<file path="src/rtl/vga_timing_core.sv">
// vga_timing_core
//   Parametrised VGA timing generator with a one-pixel pixel pipeline.
//   All state advances only on cycles where pix_en is high.
//
//   Optional feature: define VGA_TESTPAT_EN to add the tp_sel input. While
//   tp_sel is 1, the active area shows 8 vertical colour bars instead of r/g/b.
//
// Ports
//   clk          system clock
//   reset_n      asynchronous active-low reset
//   pix_en       pixel strobe; counters and registered outputs move only when 1
//   tp_sel       (VGA_TESTPAT_EN only) 1 = colour-bar test pattern
//   r, g, b      source pixel for the current (x,y), valid while pix_req = 1
//   x, y         current horizontal / vertical counters
//   pix_req      combinational: (x,y) is inside the active area
//   red/green/blue  registered pixel, zero while blanked
//   H_sync, V_sync  registered syncs, polarity HS_POL / VS_POL
//   vga_blank    registered, 1 = visible pixel (DAC BLANK_n)
//   vga_sync     constant 0 (DAC SYNC_n unused)
//   frame_start  registered one-pix_en pulse for pixel (0,0)
module vga_timing_core #(
  parameter int unsigned CW       = 8,
  parameter int unsigned H_ACTIVE = 640,
  parameter int unsigned H_FP     = 16,
  parameter int unsigned H_SYNC   = 96,
  parameter int unsigned H_BP     = 48,
  parameter int unsigned V_ACTIVE = 480,
  parameter int unsigned V_FP     = 10,
  parameter int unsigned V_SYNC   = 2,
  parameter int unsigned V_BP     = 33,
  parameter logic        HS_POL   = 1'b0,
  parameter logic        VS_POL   = 1'b0,
  localparam int unsigned H_TOTAL = H_ACTIVE + H_FP + H_SYNC + H_BP,
  localparam int unsigned V_TOTAL = V_ACTIVE + V_FP + V_SYNC + V_BP,
  localparam int unsigned XW      = $clog2(H_TOTAL),
  localparam int unsigned YW      = $clog2(V_TOTAL)
) (
  input  logic          clk,
  input  logic          reset_n,
  input  logic          pix_en,
`ifdef VGA_TESTPAT_EN
  input  logic          tp_sel,
`endif
  input  logic [CW-1:0] r,
  input  logic [CW-1:0] g,
  input  logic [CW-1:0] b,
  output logic [XW-1:0] x,
  output logic [YW-1:0] y,
  output logic          pix_req,
  output logic [CW-1:0] red,
  output logic [CW-1:0] green,
  output logic [CW-1:0] blue,
  output logic          H_sync,
  output logic          V_sync,
  output logic          vga_blank,
  output logic          vga_sync,
  output logic          frame_start
);

  localparam int unsigned HS_START = H_ACTIVE + H_FP;
  localparam int unsigned HS_END   = HS_START + H_SYNC;
  localparam int unsigned VS_START = V_ACTIVE + V_FP;
  localparam int unsigned VS_END   = VS_START + V_SYNC;

  logic [XW-1:0] h_cnt;
  logic [YW-1:0] v_cnt;
  logic          h_last;
  logic          v_last;
  logic          hs_raw;
  logic          vs_raw;
  logic          at_origin;
  logic [CW-1:0] src_r;
  logic [CW-1:0] src_g;
  logic [CW-1:0] src_b;

  always_comb begin
    h_last    = (32'(h_cnt) == H_TOTAL - 1);
    v_last    = (32'(v_cnt) == V_TOTAL - 1);
    pix_req   = (32'(h_cnt) < H_ACTIVE) && (32'(v_cnt) < V_ACTIVE);
    hs_raw    = (32'(h_cnt) >= HS_START) && (32'(h_cnt) < HS_END);
    vs_raw    = (32'(v_cnt) >= VS_START) && (32'(v_cnt) < VS_END);
    at_origin = (h_cnt == '0) && (v_cnt == '0);
  end

`ifdef VGA_TESTPAT_EN
  // Bar index only matters inside the active area, where it is 0..7;
  // outside it the value is discarded by the blank gating below.
  logic [2:0] bar_idx;

  always_comb begin
    bar_idx = 3'((32'(h_cnt) * 32'd8) / H_ACTIVE);
    if (tp_sel) begin
      src_r = {CW{bar_idx[2]}};
      src_g = {CW{bar_idx[1]}};
      src_b = {CW{bar_idx[0]}};
    end else begin
      src_r = r;
      src_g = g;
      src_b = b;
    end
  end
`else
  always_comb begin
    src_r = r;
    src_g = g;
    src_b = b;
  end
`endif

  // Counters and output pipeline share one enable so sync, blank and colour
  // always describe the same (pre-edge) pixel.
  always_ff @(posedge clk or negedge reset_n) begin
    if (!reset_n) begin
      h_cnt       <= '0;
      v_cnt       <= '0;
      red         <= '0;
      green       <= '0;
      blue        <= '0;
      vga_blank   <= 1'b0;
      H_sync      <= ~HS_POL;
      V_sync      <= ~VS_POL;
      frame_start <= 1'b0;
    end else if (pix_en) begin
      h_cnt <= h_last ? '0 : h_cnt + 1'b1;
      if (h_last) begin
        v_cnt <= v_last ? '0 : v_cnt + 1'b1;
      end
      red         <= pix_req ? src_r : '0;
      green       <= pix_req ? src_g : '0;
      blue        <= pix_req ? src_b : '0;
      vga_blank   <= pix_req;
      H_sync      <= hs_raw ? HS_POL : ~HS_POL;
      V_sync      <= vs_raw ? VS_POL : ~VS_POL;
      frame_start <= at_origin;
    end
  end

  assign x        = h_cnt;
  assign y        = v_cnt;
  assign vga_sync = 1'b0;

endmodule

</file>
<file path="config.mk">
export PLATFORM = asap7
export DESIGN_NAME = vga_timing_core
export DESIGN_NICKNAME = d
export VERILOG_FILES = /design/src/rtl/vga_timing_core.sv
export SDC_FILE = /design/constraint.sdc
export NUM_CORES = 1
export LEC_CHECK = 0
export BUFFER_PORTS_ARGS = -buffer_cell BUFx3_ASAP7_75t_R
export CAP_MARGIN = 20
export CORE_UTILIZATION = 59
export CORNER = BC
export CTS_BUF_LIST = BUFx8_ASAP7_75t_R
export CTS_CLUSTER_DIAMETER = 10
export DETAILED_ROUTE_END_ITERATION = 7
export PLACE_DENSITY = 0.95
export SLEW_MARGIN = 20
export SYNTH_ARGS = -nofsm -noshare
export SYNTH_HDL_FRONTEND = slang
export SYNTH_SLANG_ARGS = --single-unit
</file>
<file path="constraint.sdc">
# times in ps, capacitances in fF
create_clock -name clk -period 284 [get_ports clk]
set_input_delay 42.6 -clock clk [delete_from_list [all_inputs] [get_ports clk]]
set_output_delay 42.6 -clock clk [all_outputs]
set_load 10 [all_outputs]
</file>
==> summary.md <==
| Metric | Value |
|---|---|
| Status | `finished clean` |
| Startpoint types | `flop` |
| Initial core utilization | `60.2%` |
| CTS Hold Bufs | `0` |
| Clock Latency Late Sink | `37 ps` |
| Clock skew after layout | `around 1.9 ps` |
| Final WL | `~700 um` |
| TritonRoute pass-1 iters | `2` |
| Max Root-Sink Buffers | `2` |
| Fin area | `~45 um^2` |
| Synthesized cell area | `about 35 um^2` |
| Post-route DRC | `0` |
| Clock Sinks | `48` |
| CP arrival | `172 ps` |
| Worst slew margin | `63.4%` |
| Diode count | `0` |
| # resized after CTS | `0` |
| Chip width | `9.66 um` |
| Final Slew Violations | `0` |
| Final ANT Viol Nets | `0` |
| Post-route M2 wirelength | `~240 um` |
| CTS buffer count | `5` |
| Max_cap viols | `0` |
| Worst slack, placed | `84.2 ps` |
| DIE AREA | `between 90 and 100 um^2` |
| Share of layout cells above drive strength 1 | `31.8%` |
| # fillers | `around 290` |
| Number of global-route vias before repair | `2419` |
| Worst-Margin Slew | `between 100 and 150 ps` |
| M3 Wirelength | `342 um` |
| Fin nets | `~370` |
| CP Max Fanout | `7` |
| DRT iter0 DRCs | `about 80` |
| RSZ-0062 raised after global routing | `false` |
| Setup TNS | `0 ps` |
| Core area | `57.6 um^2` |
| Tot Pwr | `between 1 and 1.5 mW` |
| WL per Instance | `1.82 um` |
| Top routing layer in use | `M5` |
| Largest net degree at the start of global routing | `49` |
| YS warnings | `1` |
| Syn-to-layout area delta | `28.9%` |
| VDD IR max | `~6.8 mV` |
| Worst hold slack | `15.9 ps` |
| Placed Cells incl. Taps | `between 300 and 400` |
| Post-layout util | `between 70% and 80%` |
| Routed vias/inst | `6.42` |
| Leakage power | `20.3 nW` |
| Fin. Hold Viols | `0` |
| Sequential fraction of the synthesis area | `a little over half` |
| Fin crit share | `roughly three quarters` |
| Avg Synthesized Cell Area | `about 0.15 um^2` |
| Post-DP HPWL | `between 500 and 600 um` |
| Post-CTS setup buffers | `0` |
| I/O pin count | `77` |
| Share of the synthesized area in the top cell type | `52.5%` |
| Cell area power density | `26400 nW/um^2` |
| Share of flip-flops with an asynchronous set or reset | `100%` |
| Finished Layout Cells | `between 300 and 400` |
| Area leader, netlist | `DFFASRHQNx1` |
| Post-synth top flop | `DFFASRHQNx1` |
| CP Class | `reg -> out` |
| Cell row count | `28` |
| Routed vias | `roughly 2500` |
| Hold/Removal Path Class | `in -> reg` |
| Main area contributors after synthesis | `DFFASRHQNx1, AO22x1, INVx1` |
| CTS tree | `built` |
| Yosys reg bits | `between 40 and 50` |
| Post-DP Area | `approximately 44 um^2` |
| Port buffer count | `75` |
| Synth top cells by count | `DFFASRHQNx1, INVx1, AO22x1` |
| CP peak stage delay | `approximately 60 ps` |
| Crit path cell chain | `OR4x1 -> AND3x2 -> BUFx3` |
| Total GRT Usage | `a little under 10%` |
| Root cell of the clock tree | `BUFx8` |
| Global route overflow | `0` |
| First-pass GRT wire length | `~1.1 mm` |
| Setup violators final | `0` |
| Worst reg2reg setup slack | `around 78 ps` |
| Die Y | `slightly below 10 um` |
| Crit path time final | `around 210 ps` |
| Final GP Congestion | `0.548` |
| Worst Setup End Kind | `primary output` |
| H-tree Lvls | `2` |
| Post-synth cell types | `35` |
| Reg clk slew, reported paths | `about 14 ps` |
| Slowest-stage cell, CP | `DFFASRHQNx1` |
| Max Clock Freq | `between 4 and 5 GHz` |
| Required time of the critical path | `241 ps` |
| Cells after synthesis | `224` |
| DR WL M4 | `roughly 100 um` |
| Worst setup margin | `roughly 70 ps` |
==> logic make-up after synthesis <==
family	synth area share (%)
buffers and inverters	10.4
flip-flops	52.5
AND/OR/NAND/NOR	15.8
other	0.253
AO/OA/AOI/OAI	15.8
XOR/XNOR	5.22
==> worst paths after layout <==
kind                                    start                 end  cells after the start
max                          y[5]$_DFFE_PN0P_             pix_req                      3
min                                      r[2]  red[2]$_DFFE_PN0P_                      2
min reg2reg                V_sync$_DFFE_PN1P_  V_sync$_DFFE_PN1P_                      1
min in group asynchronous             reset_n  red[3]$_DFFE_PN0P_                      1
max in group asynchronous             reset_n  V_sync$_DFFE_PN1P_                      1
max reg2reg                  x[8]$_DFFE_PN0P_    y[6]$_DFFE_PN0P_                      4
==> power breakdown <==
group / total [mW] / internal, mW / switching, mW
combinational: 0.621 / 0.213 / 0.408
sequential: 0.390 / 0.317 / 0.0730
clock: 0.167 / 0.0838 / 0.0836
total: 1.18 / 0.613 / 0.565
==> layout by cell type (no fill, tap or decap) <==
master,Yosys,layout
OA22x2,1,1
INVx1,48,49
OR3x1,9,9
AO21x1,5,5
OAI21x1,5,5
AND2x2,5,5
XNOR2x2,8,8
OR2x2,4,4
NAND2x1,3,3
AO32x1,1,1
OA21x2,1,1
NOR2x1,3,3
AO22x1,24,24
AOI22x1,1,1
INVx2,2,3
OA31x2,1,1
BUFx3,4,76
TIEHIx1,1,48
OA211x2,1,1
DFFASRHQNx1,48,48
AOI21x1,1,1
OR5x1,3,3
NAND3x1,1,1
TIELOx1,1,1
AND4x1,7,7
INVx3,0,1
AND5x1,6,6
BUFx8,0,5
AOI211x1,2,2
OR4x1,8,8
AND3x1,3,3
NOR3x1,1,1
OR3x2,1,1
AND3x2,1,1
XNOR2x1,3,3
==> state kept, by name, indices dropped and copies added (netlist names) <==
register	cells
frame_start	1
vga_blank	1
H_sync	1
green	8
red	8
y	10
blue	8
V_sync	1
x	10
==> worst max-delay path, delay by kind of cell, from the launching register on <==
family | cells | cell delay, ps
and+or+nand+nor | 2 | 54
DFF | 1 | 59
buffers and inverters | 1 | 21
==> cell type report <==
| cell class | count | area, um^2 | share of cell area [%] |
|---|---|---|---|
| clock buffer | 5 | 0.875 | 1.96 |
| clock inverter | 3 | 0.175 | 0.392 |
| inverter | 50 | 2.22 | 4.96 |
| multi-input combinational | 109 | 12.8 | 28.6 |
| sequential | 48 | 18.2 | 40.8 |
| tap | 56 | 1.63 | 3.66 |
| tie | 49 | 2.14 | 4.80 |
| timing repair buffer | 76 | 6.65 | 14.9 |
==> per-layer routing <==
layer	GRT usage, %	vias up
M1	-	927
M2	22.0	1360
M3	19.4	220
M4	3.45	36
M5	2.98	0
M6	0	0
M7	0	-
(Power assumes the default switching activity.)
